[src/rtl/clock_pkg.sv]
// clock_pkg: shared helpers and channel FSM state for the button conditioner
package clock_pkg;
  typedef enum logic [1:0] {IDLE, PRESS, HOLD, REPEAT} state_t;
  function automatic int ms_to_cyc(input int f_in, input int ms);
    return f_in / 1000 * ms;
  endfunction
endpackage

[src/rtl/button_conditioner_if.sv]
// button_conditioner_if: pin-side inputs and conditioned outputs of the button conditioner
interface button_conditioner_if #(parameter int N_BTN = 3);
  logic [N_BTN-1:0] btn_raw;
  logic             consume;
  logic [N_BTN-1:0] btn_level;
  logic [N_BTN-1:0] btn_pulse;
  logic [N_BTN-1:0] btn_evt;
  modport master (output btn_raw, consume, input btn_level, btn_pulse, btn_evt);
  modport slave  (input btn_raw, consume, output btn_level, btn_pulse, btn_evt);
endinterface

[src/rtl/button_conditioner_btn_channel.sv]
// btn_channel: sync, debounce, press/repeat FSM and sticky event flag for one button
module btn_channel
  import clock_pkg::*;
#(
  parameter int DB_CYC  = 5,
  parameter int DLY_CYC = 20,
  parameter int PER_CYC = 10,
  parameter bit RPT     = 1'b1
) (
  input  logic clk,
  input  logic rst_n,
  input  logic i_pin,
  input  logic i_consume,
  output logic o_level,
  output logic o_pulse,
  output logic o_evt
);
  localparam int MAXC = (DB_CYC > DLY_CYC) ? ((DB_CYC > PER_CYC) ? DB_CYC : PER_CYC)
                                           : ((DLY_CYC > PER_CYC) ? DLY_CYC : PER_CYC);
  localparam int CW = (MAXC > 1) ? $clog2(MAXC) : 1;
  logic r_ff1, r_ff2, r_level, r_pulse, r_evt, w_pulse;
  logic [CW-1:0] r_db_cnt, r_hold_cnt, w_hold_nxt;
  state_t r_state, w_state_nxt;
  always_ff @(posedge clk or negedge rst_n) begin
    if (!rst_n) begin
      r_ff1      <= 1'b0;
      r_ff2      <= 1'b0;
      r_level    <= 1'b0;
      r_db_cnt   <= '0;
      r_hold_cnt <= '0;
      r_state    <= IDLE;
      r_pulse    <= 1'b0;
      r_evt      <= 1'b0;
    end else begin
      r_ff1      <= i_pin;
      r_ff2      <= r_ff1;
      r_db_cnt   <= (r_ff2 == r_level || r_db_cnt == CW'(DB_CYC - 1)) ? '0 : r_db_cnt + 1'b1;
      r_level    <= (r_ff2 != r_level && r_db_cnt == CW'(DB_CYC - 1)) ? ~r_level : r_level;
      r_hold_cnt <= w_hold_nxt;
      r_state    <= w_state_nxt;
      r_pulse    <= w_pulse;
      r_evt      <= r_pulse | (r_evt & ~i_consume);
    end
  end
  // Masked buttons freeze the hold counter in HOLD so a long press cannot wrap it
  always_comb begin
    w_state_nxt = r_state;
    w_hold_nxt  = r_hold_cnt;
    w_pulse     = 1'b0;
    case (r_state)
      IDLE: if (r_level) begin
        w_state_nxt = PRESS;
        w_hold_nxt  = '0;
        w_pulse     = 1'b1;
      end
      PRESS: begin
        w_state_nxt = HOLD;
        w_hold_nxt  = r_hold_cnt + 1'b1;
      end
      HOLD: if (!r_level) w_state_nxt = IDLE;
      else if (RPT) begin
        w_hold_nxt = (r_hold_cnt == CW'(DLY_CYC - 1)) ? '0 : r_hold_cnt + 1'b1;
        w_pulse    = (r_hold_cnt == CW'(DLY_CYC - 1));
        w_state_nxt = w_pulse ? REPEAT : HOLD;
      end
      REPEAT: if (!r_level) w_state_nxt = IDLE;
      else begin
        w_hold_nxt = (r_hold_cnt == CW'(PER_CYC - 1)) ? '0 : r_hold_cnt + 1'b1;
        w_pulse    = (r_hold_cnt == CW'(PER_CYC - 1));
      end
    endcase
  end
  assign o_level = r_level;
  assign o_pulse = r_pulse;
  assign o_evt   = r_evt;
endmodule

[src/rtl/button_conditioner.sv]
// button_conditioner: normalises pin polarity and fans out one btn_channel per button
module button_conditioner
  import clock_pkg::*;
#(
  parameter int               N_BTN         = 3,
  parameter int               F_IN          = 50_000_000,
  parameter int               DEBOUNCE_MS   = 20,
  parameter int               REPEAT_DLY_MS = 500,
  parameter int               REPEAT_PER_MS = 100,
  parameter logic [N_BTN-1:0] REPEAT_MASK   = 3'b011,
  parameter bit               ACTIVE_LOW    = 1'b1
) (
  input logic clk,
  input logic rst_n,
  button_conditioner_if.slave io_bus
);
  localparam int DB_CYC  = ms_to_cyc(F_IN, DEBOUNCE_MS);
  localparam int DLY_CYC = ms_to_cyc(F_IN, REPEAT_DLY_MS);
  localparam int PER_CYC = ms_to_cyc(F_IN, REPEAT_PER_MS);
  logic [N_BTN-1:0] w_pin, w_level, w_pulse, w_evt;
  assign w_pin = ACTIVE_LOW ? ~io_bus.btn_raw : io_bus.btn_raw;
  for (genvar i = 0; i < N_BTN; i++) begin : g_ch
    btn_channel #(
      .DB_CYC (DB_CYC),
      .DLY_CYC(DLY_CYC),
      .PER_CYC(PER_CYC),
      .RPT    (REPEAT_MASK[i])
    ) u_ch (
      .clk      (clk),
      .rst_n    (rst_n),
      .i_pin    (w_pin[i]),
      .i_consume(io_bus.consume),
      .o_level  (w_level[i]),
      .o_pulse  (w_pulse[i]),
      .o_evt    (w_evt[i])
    );
  end
  assign io_bus.btn_level = w_level;
  assign io_bus.btn_pulse = w_pulse;
  assign io_bus.btn_evt   = w_evt;
endmodule

[src/flat_wrapper.sv]
// flat-port wrapper written by rule: the top's interface ports become plain ports
module button_conditioner_flat import clock_pkg::*;
#(
  parameter int               N_BTN         = 3,
  parameter int               F_IN          = 50_000_000,
  parameter int               DEBOUNCE_MS   = 20,
  parameter int               REPEAT_DLY_MS = 500,
  parameter int               REPEAT_PER_MS = 100,
  parameter logic [N_BTN-1:0] REPEAT_MASK   = 3'b011,
  parameter bit               ACTIVE_LOW    = 1'b1
)
  (clk, rst_n, io_bus_btn_raw, io_bus_consume, io_bus_btn_level, io_bus_btn_pulse, io_bus_btn_evt);
  button_conditioner_if #(.N_BTN(N_BTN)) io_bus_i ();
  input logic clk;
  input logic rst_n;
  input wire logic [$bits(io_bus_i.btn_raw)-1:0] io_bus_btn_raw;
  input wire logic [$bits(io_bus_i.consume)-1:0] io_bus_consume;
  output wire logic [$bits(io_bus_i.btn_level)-1:0] io_bus_btn_level;
  output wire logic [$bits(io_bus_i.btn_pulse)-1:0] io_bus_btn_pulse;
  output wire logic [$bits(io_bus_i.btn_evt)-1:0] io_bus_btn_evt;
  assign io_bus_i.btn_raw = io_bus_btn_raw;
  assign io_bus_i.consume = io_bus_consume;
  assign io_bus_btn_level = io_bus_i.btn_level;
  assign io_bus_btn_pulse = io_bus_i.btn_pulse;
  assign io_bus_btn_evt = io_bus_i.btn_evt;
  button_conditioner #(.N_BTN(N_BTN), .F_IN(F_IN), .DEBOUNCE_MS(DEBOUNCE_MS), .REPEAT_DLY_MS(REPEAT_DLY_MS), .REPEAT_PER_MS(REPEAT_PER_MS), .REPEAT_MASK(REPEAT_MASK), .ACTIVE_LOW(ACTIVE_LOW)) u_core (.clk(clk), .rst_n(rst_n), .io_bus(io_bus_i));
endmodule
[config.mk]
export PLATFORM = asap7
export DESIGN_NAME = button_conditioner_flat
export DESIGN_NICKNAME = d
export VERILOG_FILES = /design/src/rtl/clock_pkg.sv /design/src/rtl/button_conditioner_if.sv /design/src/rtl/button_conditioner_btn_channel.sv /design/src/rtl/button_conditioner.sv /design/src/flat_wrapper.sv
export SDC_FILE = /design/constraint.sdc
export NUM_CORES = 1
export LEC_CHECK = 0
export BUFFER_PORTS_ARGS = -buffer_cell BUFx4_ASAP7_75t_R
export CORE_MARGIN = 1.2
export CORE_UTILIZATION = 55
export CORNER = TC
export DETAILED_ROUTE_END_ITERATION = 8
export PLACE_DENSITY = 0.81
export SKIP_LAST_GASP = 1
export SLEW_MARGIN = 0
export SYNTH_ARGS = -nofsm -noshare
export SYNTH_HDL_FRONTEND = slang
export SYNTH_SLANG_ARGS = --single-unit
[constraint.sdc]
# times in ps, capacitances in fF
create_clock -name clk -period 820 [get_ports clk]
set_clock_uncertainty 10 [all_clocks]
set_input_delay 164 -clock clk [delete_from_list [all_inputs] [get_ports clk]]
set_output_delay 164 -clock clk [all_outputs]
set_load 1 [all_outputs]
---- Word-level counts from Yosys, hierarchy flattened ----
Cells that the tools add are included.
word-level totals
  bits in registers ....................... 171
  output and inout port bits .............. 9
  logic and storage cells ................. 135
cells by class
  add/sub/neg operators ................... 6
  eq/ne operators ......................... 34
  mux-type cells .......................... 43
  bitwise operators ....................... 11
  reductions and logical operators ........ 17
operators with widths
  cell                                                    number
  two-way mux 25 bit                                      16
  one-hot mux 25 bit (4 select lines)                     2
  adder 25 x 1 -> 25 bit (second input constant)          6
  equality test 25 x 20 -> 1 bit (second input constant)  3
  equality test 25 x 23 -> 1 bit (second input constant)  3
  one-hot mux 25 bit (3 select lines)                     1
  equality test 25 bit (second input constant)            2
  inequality test 2 bit (second input constant)           11
  two-way mux 2 bit                                       8
  one-hot mux 2 bit (4 select lines)                      2
  equality test 2 bit (second input constant)             6
  two-way mux 1 bit                                       10
  AND reduction 3 bit                                     3
  equality test 2 x 1 -> 1 bit (second input constant)    3
  logical NOT 2 bit                                       3
  one-hot mux 1 bit (3 select lines)                      2
  one-hot mux 2 bit (3 select lines)                      1
  AND reduction 2 bit                                     3
  NOT 1 bit                                               4
  bitwise AND 1 bit                                       3
  equality test 1 bit                                     3
  logical AND 1 bit                                       3
  logical OR 1 bit                                        3
  inequality test 1 bit                                   3
  5 further kinds                                         7

---- Longest topological paths before layout ----
Gate-level depths: netlist (run 1).
  depth after elaboration ................. 4
  gate-level depth with buffers ........... 8
  depth with buffers taken out ............ 6

---- Modules after synthesis ----
A second synthesis (run 1) with hierarchy kept.
unflattened totals
  cell total of the unflattened synthesis .. 834
  area total of the unflattened synthesis .. 127.983 um^2
by module, submodules not included
  module                                  instances  cells each  area each (um^2)  seq. area each (um^2)
  btn_channel at u_core.g_ch[0].u_ch ...  2          285         43.055            21.608
  btn_channel at u_core.g_ch[2].u_ch      1          261         41.655            21.608
  button_conditioner                      1          3           0.219             0.000

---- Least setup slack after synthesis (run 1) ----
Ideal clock, no wire load.
  path kind ............................... register to register
  start ................................... register u_core.g_ch[1].u_ch.r_db_cnt[0]
  end ..................................... register u_core.g_ch[1].u_ch.r_db_cnt[24]
  setup time .............................. 18.8 ps
  arrival time ............................ 351.6 ps
  required time ........................... 791.2 ps
  slack ................................... 439.6 ps
  cell stages (with the launch flop) ...... 7
  buffers on the path ..................... 0
  cells stage by stage .................... DFFASRHQNx1 > OR5x1 > OR5x1 > OR4x1 > OR4x1 > XOR2x2 > AND2x2
between the ends
  word-level cells in the longest chain between the ends .. 3
  elaborated cells on any way between the ends .. 4
RTL lines
  what                                                                            line                                  RTL
  start, declared                                                                 button_conditioner_btn_channel.sv:22  logic [CW-1:0] r_db_cnt, r_hold_cnt, w_hold_nxt;
  start signal, assigned                                                          button_conditioner_btn_channel.sv:37  r_db_cnt <= (r_ff2 == r_level || r_db_cnt == CW'(DB_CYC - 1)) ? '0 : r_db_cnt + 1'b1;
  parallel branches: the longest is 2 deep, another holds adder 25 x 1 -> 25 bit  --
  two-way mux 25 bit *                                                            button_conditioner_btn_channel.sv:37
Every way passes the cells marked *.
A chain may end at the register's enable or synchronous reset.

---- Worst setup path in the final report (run 1) ----
  start ................................... register u_core.g_ch[0].u_ch.r_level
  end ..................................... output io_bus_btn_level[0]
RTL lines
  what                    line                                  RTL
  start, declared         button_conditioner_btn_channel.sv:21  logic r_ff1, r_ff2, r_level, r_pulse, r_evt, w_pulse;
  start signal, assigned  button_conditioner_btn_channel.sv:38  r_level <= (r_ff2 != r_level && r_db_cnt == CW'(DB_CYC - 1)) ? ~r_level : r_level;
  end, declared           flat_wrapper.sv:18                    output wire logic [$bits(io_bus_i.btn_level)-1:0] io_bus_btn_level;
No word-level cell between the ends.

==> results.ini, run 1 <==
[status]
outcome = finished clean

[critical_path]
critPathSlowestCell = DFFASRHQNx1
worst_ep_arrival_time_ps = 240
crit_path_start_kind = flip-flop
r2r_start = u_core.g_ch[1].u_ch.r_hold_cnt[0]
reg2reg_depth = 6
reg2reg_setup_slack_ps = 416
path_buf_inv = 2
worstPathRequired_ps = 646
worst_r2r_endpoint = u_core.g_ch[1].u_ch.r_hold_cnt[16]
path_max_fanout = 9
crit_path_end_kind = primary output
cp_top_family = flip-flops
path_class = reg2out
max_stage_delay_ps = 92
path_cells = INVx1, BUFx4

[cells_and_area]
antenna_cells = 0
n_fill_cell = 1100
seq_area_um2 = 64.82
drive_gt1_frac = 0.2000
fin_nets = 983
fin_util = 0.6265
multi_input_area_um2 = 54.44
area_growth_syn_to_layout_pct = 12.27

[power_and_ir_drop]
seq_power_share = 0.383
power.leakage_nw = 97.27
combPwrFrac = 0.045
clockPowerShare = 0.572
finalPower_uw = 364.7
power.internal_uw = 253.5
ir_worst_vdd_mv = 1.246
p_switching_uw = 111.0
power_density_mw_per_mm2 = 2620
swShare = 0.3045

[logic_synthesis]
ys_seq_elements = 171
synth_area_leaders = DFFASRHQNx1 52%, AND3x1 7.1%, NAND2x1 6.3%, XOR2x2 4.0%, OR3x1 3.7%
ys_seq_area_frac = 0.5229
postSynthCellCount = 803
synth_cell_types = 28
yosysTopAreaCell = DFFASRHQNx1
synth_area_per_cell_um2 = 0.1544
ys_warn_count = 1
synth_top_area_share = 0.5229
syn_area_um2 = 124.0

[grt]
grt_pass1_wl_um = 3249
track_usage = 0.07788
grt-ovfl-total = 0
grt_pass1_vias = 7210
grt_max_degree = 130

[floorplanning]
chipHeight_um = 17.41
ios = 15
die-width_um = 17.41
dieArea_um2 = 303.2
initial_core_util = 0.5581
fp.coreArea_um2 = 222.1
core.rowCount = 55

[timing]
setup_ws_ps = 405.6
worst_pin_slew_ps = 310.9
max_slew_margin = 0.02858
slew_viol_final = 0
finalCriticalPeriod_ps = 414.4
rsz0062_at_grt = false
setup_violations = 0
min_period_over_period = 0.5054
hold_viol = 0
tns_ps = 0
fmax_mhz = 2413

[min_path]
hp-class = reg2reg
holdPathStages = 1
worstHoldStart = u_core.g_ch[1].u_ch.r_ff1
hold_path_end = u_core.g_ch[1].u_ch.r_ff2

[place]
port_buffers = 14
place_congestion = 0.5452
place_ws_ps = 420.3
dpl.hpwl_um = 1278

[cts]
path_clk_slew_ps = 18
ctsRootBufferMaster = BUFx4
postCtsSetupRepairBufs = 0
cts_tree = done
numCtsBuffers = 17
cts.sinks = 171
clockBufferDepth = 2
cts_resized = 0
insertion_delay_ps = 85
cts_hold_buf = 0
ctsHtreeMaxLevel = 4

[detailed_routing]
first_pass_iters = 4
drt_iter0_drc = 239
wl_per_cell_um = 1.698
vias_per_cell = 7.114
ant_nets = 0
num_vias = 7825
drt-total-wl_um = 1868
drc = 0

[flow_run]
cap_viol_max_count = 0

==> per-layer routing <==
layer / GRT usage / vias up / part of all wire / routed length, um
M1: - / 2963 / - / -
M2: 0.1887 / 4487 / 0.40 / 747
M3: 0.1606 / 353 / 0.52 / 963
M4: 0.01572 / 19 / 0.070 / 131
M5: 0.01603 / 3 / 0.011 / 20
M6: 0 / 0 / 0.0021 / 4
M7: 0 / - / 0 / 0
==> cells by family after synthesis <==
logic type / Yosys count / synth area share
xor gates and xnor gates: 37 / 0.04799
AOI/OAI and AO/OA: 84 / 0.07681
DFF: 171 / 0.5229
buffers and inverters: 86 / 0.03752
and+or+nand+nor: 424 / 0.3144
other: 1 / 0.0003529
==> stage by stage <==
step                instance area, um^2  hold slack (ps)  instances
floorplan                         131.4            36.63        973
global placement                  134.0            36.85       1068
detailed placement                134.0            37.36       1068
CTS                               139.2            36.75       1100
global route                      139.2            38.13       1100
finish                            139.2            36.51       1100
==> cell usage in the layout (no fill, tap or decap), types with 14 or more instances in the layout <==
cell,n
AND2x2,38
AND3x1,100
AND4x1,17
BUFx10,20
BUFx4,14
DFFASRHQNx1,171
INVx1,56
NAND2x1,89
OA21x2,18
OAI21x1,36
OR2x2,46
OR3x1,53
OR4x1,37
OR5x1,21
TIEHIx1,171
XOR2x2,31
==> power by group through the flow <==
stage / clock network (mW) / registers [mW] / logic, mW
after floorplan: 0 / 0.143 / 0.0106
after global placement: 0 / 0.143 / 0.0162
after detailed placement: 0 / 0.143 / 0.0163
after CTS: 0.211 / 0.140 / 0.0163
after global routing: 0.218 / 0.140 / 0.0179
final: 0.208 / 0.140 / 0.0165
==> worst max path at each step <==
stage	from	to	slack, ps	cells past startpoint
after floorplan	u_core.g_ch[1].u_ch.r_db_cnt[0]	u_core.g_ch[1].u_ch.r_db_cnt[24]	440	6
after global placement	u_core.g_ch[1].u_ch.r_hold_cnt[0]	u_core.g_ch[1].u_ch.r_hold_cnt[16]	427	6
after detailed placement	u_core.g_ch[1].u_ch.r_hold_cnt[0]	u_core.g_ch[1].u_ch.r_hold_cnt[16]	420	6
after CTS	u_core.g_ch[0].u_ch.o_level	io_bus_btn_level[0]	403	2
after global routing	u_core.g_ch[0].u_ch.o_level	io_bus_btn_level[0]	391	2
final	u_core.g_ch[0].u_ch.o_level	io_bus_btn_level[0]	406	2
==> synthesized netlist by cell type <==
cell type	count
AND2x2	38
AND3x1	100
AND4x1	17
AND5x1	9
AO211x2	1
AO21x1	11
AO22x1	1
AO31x2	1
AOI21x1	3
AOI22x1	2
BUFx2	29
BUFx3	1
DFFASRHQNx1	171
INVx1	56
NAND2x1	89
NOR2x1	11
NOR3x1	3
OA211x2	11
OA21x2	18
OAI21x1	36
OR2x2	46
OR3x1	53
OR4x1	37
OR5x1	21
TIEHIx1	1
XNOR2x1	1
XNOR2x2	5
XOR2x2	31
==> sequential cells by signal, summed over array words and instances, names as in the netlist <==
register / flops
u_core.g_ch.u_ch.r_state: 6
u_core.g_ch.u_ch.r_hold_cnt: 75
u_core.g_ch.u_ch.r_ff2: 3
u_core.g_ch.u_ch.o_level: 3
u_core.g_ch.u_ch.o_evt: 3
u_core.g_ch.u_ch.o_pulse: 3
u_core.g_ch.u_ch.r_db_cnt: 75
u_core.g_ch.u_ch.r_ff1: 3
==> final cells by class <==
type                       instances  share of cell area
multi-input combinational        545              0.3912
inverter                          56             0.01760
tie                              171             0.05375
clock inverter                    11            0.007124
sequential                       171              0.4658
timing repair buffer              15             0.01142
tap                              110             0.02305
clock buffer                      21             0.03007
(Power assumes the default switching activity.)
==> run 2, diff against run 1 <==
--- a/config.mk
+++ b/config.mk
@@ -5,6 +5,7 @@
 export SDC_FILE = /design/constraint.sdc
 export NUM_CORES = 1
 export LEC_CHECK = 0
+export ABC_AREA = 1
 export BUFFER_PORTS_ARGS = -buffer_cell BUFx4_ASAP7_75t_R
 export CORE_MARGIN = 1.2
 export CORE_UTILIZATION = 55
==> constraint.sdc (replaced) <==
# times in ps, capacitances in fF
create_clock -name clk -period 410 [get_ports clk]
set_clock_uncertainty 10 [all_clocks]
set_input_delay 82 -clock clk [delete_from_list [all_inputs] [get_ports clk]]
set_output_delay 82 -clock clk [all_outputs]
set_load 1 [all_outputs]
==> run 2 against run 1 <==
  * Combinational power up 130%
  * Flip-flop and latch count unchanged
  * Via count up 16%
  * Die area up 18%
  * Final cell count up 25%
  * Routed wire length up 21%
  * First-iteration DRC count down 28%
  * Critical endpoint is now u_core.g_ch[1].u_ch.r_db_cnt[7]
==> results.ini, run 2 <==
[logic_synthesis]
syn_area_um2 = 149.5  ; was 124.0 um^2
yosysTopAreaCell = DFFASRHQNx1  ; unchanged
async_flop_share = 1.000  ; unchanged
synth_area_leaders = DFFASRHQNx1 43%, NOR2x1 12%, NAND2x1 6.8%, XOR2x2 4.3%, INVx1 3.8%  ; was DFFASRHQNx1 52%, AND3x1 7.1%, NAND2x1 6.3%, XOR2x2 4.0%, OR3x1 3.7%
ys_seq_area_frac = 0.4335  ; was 0.5229
synth_area_per_cell_um2 = 0.1420  ; was 0.1544 um^2
postSynthCellCount = 1053  ; was 803
ys_warn_count = 1  ; unchanged
ys_seq_elements = 171  ; unchanged
ys.flop_type = DFFASRHQNx1  ; unchanged
synth_most_common_cell = NOR2x1  ; was DFFASRHQNx1
synth_top_area_share = 0.4335  ; was 0.5229
synth_cell_types = 37  ; was 28
synth_commonest_cells = 200 x NOR2x1, 171 x DFFASRHQNx1, 131 x INVx1, 117 x NAND2x1, 55 x AND3x1  ; was 171 x DFFASRHQNx1, 100 x AND3x1, 89 x NAND2x1, 56 x INVx1, 53 x OR3x1

[timing]
hold_viol = 0  ; unchanged
tns_ps = 0  ; unchanged
fmax_mhz = 2927
setup_ws_ps = 68.36  ; was 405.6 ps
worst_pin_slew_ps = 152.6  ; was 310.9 ps
rsz0062_at_grt = false  ; unchanged
setup_violations = 0  ; unchanged
slew_viol_final = 0  ; unchanged
whs_ps = 10.38  ; was 36.51 ps
min_period_over_period = 0.8333
finalCriticalPeriod_ps = 341.6
max_slew_margin = 0.5232  ; was 0.02858

[cells_and_area]
final_common_cell = NOR2x1
area_growth_syn_to_layout_pct = 11.81  ; was 12.27%
drive_gt1_frac = 0.1655  ; was 0.2000
fin_cells = 1377  ; was 1100
antenna_cells = 0  ; unchanged
final_cell_mix = 200 x NOR2x1, 171 x DFFASRHQNx1, 171 x TIEHIx1, 131 x INVx1, 117 x NAND2x1  ; was 171 x DFFASRHQNx1, 171 x TIEHIx1, 100 x AND3x1, 89 x NAND2x1, 56 x INVx1
fin_nets = 1251  ; was 983
n_fill_cell = 1353  ; was 1100
seq_area_um2 = 64.82  ; unchanged
multi_input_area_um2 = 76.38  ; was 54.44 um^2
top_regs = u_core.g_ch.u_ch.r_db_cnt x75, u_core.g_ch.u_ch.r_hold_cnt x75, u_core.g_ch.u_ch.r_state x6  ; unchanged

[floorplanning]
ios = 15  ; unchanged
core.rowCount = 60  ; was 55
chipHeight_um = 18.89  ; was 17.41 um
fp.coreArea_um2 = 265.9  ; was 222.1 um^2
dieArea_um2 = 356.8  ; was 303.2 um^2
initial_core_util = 0.5623  ; was 0.5581
die-width_um = 18.89  ; was 17.41 um

[place]
dp_cells = 1342  ; was 1068
dpl.hpwl_um = 1661  ; was 1278 um
port_buffers = 14  ; unchanged
place_congestion = 0.5478  ; was 0.5452
place_ws_ps = 76.67  ; was 420.3 ps

[critical_path]
max_stage_delay_ps = 73  ; was 92 ps
r2r_start = u_core.g_ch[1].u_ch.r_db_cnt[0]  ; was u_core.g_ch[1].u_ch.r_hold_cnt[0]
worst_ep_arrival_time_ps = 396  ; was 240 ps
path_class = reg2reg  ; was reg2out
crit_path_start_kind = flip-flop  ; unchanged
startpoint = u_core.g_ch[1].u_ch.r_db_cnt[0]  ; was u_core.g_ch[0].u_ch.o_level
crit_path_end_kind = flip-flop  ; was primary output
worstPathRequired_ps = 464  ; was 646 ps
critPathSlowestCell = DFFASRHQNx1  ; unchanged
path_cells = NOR2x2, AND3x4, NAND2x2, NOR2x1, NAND2x1, OAI21x1, BUFx6f, NOR3x1  ; was INVx1, BUFx4
path_max_fanout = 18  ; was 9

[cts]
cts_resized = 0  ; unchanged
insertion_delay_ps = 88  ; was 85 ps
cts_tree = done  ; unchanged
cts.sinks = 171  ; unchanged
postCtsSetupRepairBufs = 0  ; unchanged
ctsHtreeMaxLevel = 4  ; unchanged
clockBufferDepth = 2  ; unchanged
ctsRootBufferMaster = BUFx4  ; unchanged
numCtsBuffers = 17  ; unchanged
path_clk_slew_ps = 23  ; was 18 ps
cts_hold_buf = 4  ; was 0

[grt]
track_usage = 0.07790  ; was 0.07788
grt_max_degree = 64  ; was 130
grt-ovfl-total = 0  ; unchanged
grt_pass1_wl_um = 3825  ; was 3249 um
grt_pass1_vias = 8456  ; was 7210

[detailed_routing]
wl_per_cell_um = 1.643  ; was 1.698 um
ant_nets = 0  ; unchanged
first_pass_iters = 4  ; unchanged
drt_iter0_drc = 173  ; was 239
drt-total-wl_um = 2263  ; was 1868 um
num_vias = 9048  ; was 7825
drc = 0  ; unchanged
vias_per_cell = 6.571  ; was 7.114

[status]
outcome = finished clean  ; unchanged

[flow_run]
cap_viol_max_count = 0  ; unchanged

[power_and_ir_drop]
finalPower_uw = 729.1  ; was 364.7 uW
ir_worst_vdd_mv = 3.828  ; was 1.246 mV
power.leakage_nw = 115.8  ; was 97.27 nW
power_density_mw_per_mm2 = 4360  ; was 2620 mW/mm^2

[min_path]
hp-class = in2async  ; was reg2reg

run 2: path summary, 6_finish.rpt:
check / endpoint / slack [ps] / cells after the start
max: u_core.g_ch[1].u_ch.r_db_cnt[7] / 68 / 8
min: u_core.g_ch[2].u_ch.r_hold_cnt[18] / 10 / 2
max reg2reg: u_core.g_ch[1].u_ch.r_db_cnt[7] / 68 / 8
min reg2reg: u_core.g_ch[2].u_ch.r_ff2 / 36 / 1
max in group asynchronous: u_core.g_ch[1].u_ch.r_hold_cnt[14] / 262 / 3
min in group clk: u_core.g_ch[1].u_ch.r_ff1 / 11 / 3
run 2: critical path, delay by kind of cell, from the launching register on:
kind	cells	cell delay, ps
compound gates	1	40
buf+inv	1	40
flops	1	73
simple gates	6	145
run 2: power breakdown:
| group | total (mW) | internal [mW] | switching, mW | leakage (nW) |
|---|---|---|---|---|
| clock network | 0.413 | 0.207 | 0.205 | 7.16 |
| registers | 0.278 | 0.275 | 0.00284 | 24.3 |
| logic | 0.0387 | 0.00802 | 0.0306 | 84.4 |
| total | 0.729 | 0.490 | 0.239 | 116 |
run 2: routing by layer:
metal	part of all wire	routed length, um	vias up	global-route usage
M6	0	0	0	0
M3	0.52	1184	343	0.1648
M1	-	-	3543	-
M7	0	0	-	0
M5	0.0097	22	0	0.01244
M4	0.068	154	22	0.01677
M2	0.40	901	5140	0.1854
run 2: logic make-up after synthesis:
| group | Yosys count | synth area share |
|---|---|---|
| compound gates | 107 | 0.07790 |
| flops | 171 | 0.4335 |
| other cells | 1 | 0.0002925 |
| buf+inv | 161 | 0.05547 |
| simple gates | 559 | 0.3750 |
| xor+xnor | 54 | 0.05791 |
run 2: final cells by class:
type,count,area share
multi-input combinational,720,0.4568
tap,120,0.02093
tie,171,0.04473
sequential,171,0.3877
timing repair buffer,27,0.01648
clock inverter,12,0.01395
inverter,137,0.03697
clock buffer,19,0.02241
run 2: through the flow:
| stage | util | cell area (um^2) |
|---|---|---|
| 6_report | 0.6287 | 167.2 |
| 2_1_floorplan | - | 157.0 |
| 3_3_place_gp | 0.6048 | 160.8 |
| 5_1_grt | 0.6287 | 167.2 |
| 3_5_place_dp | 0.6048 | 160.8 |
| 4_1_cts | 0.6287 | 167.2 |
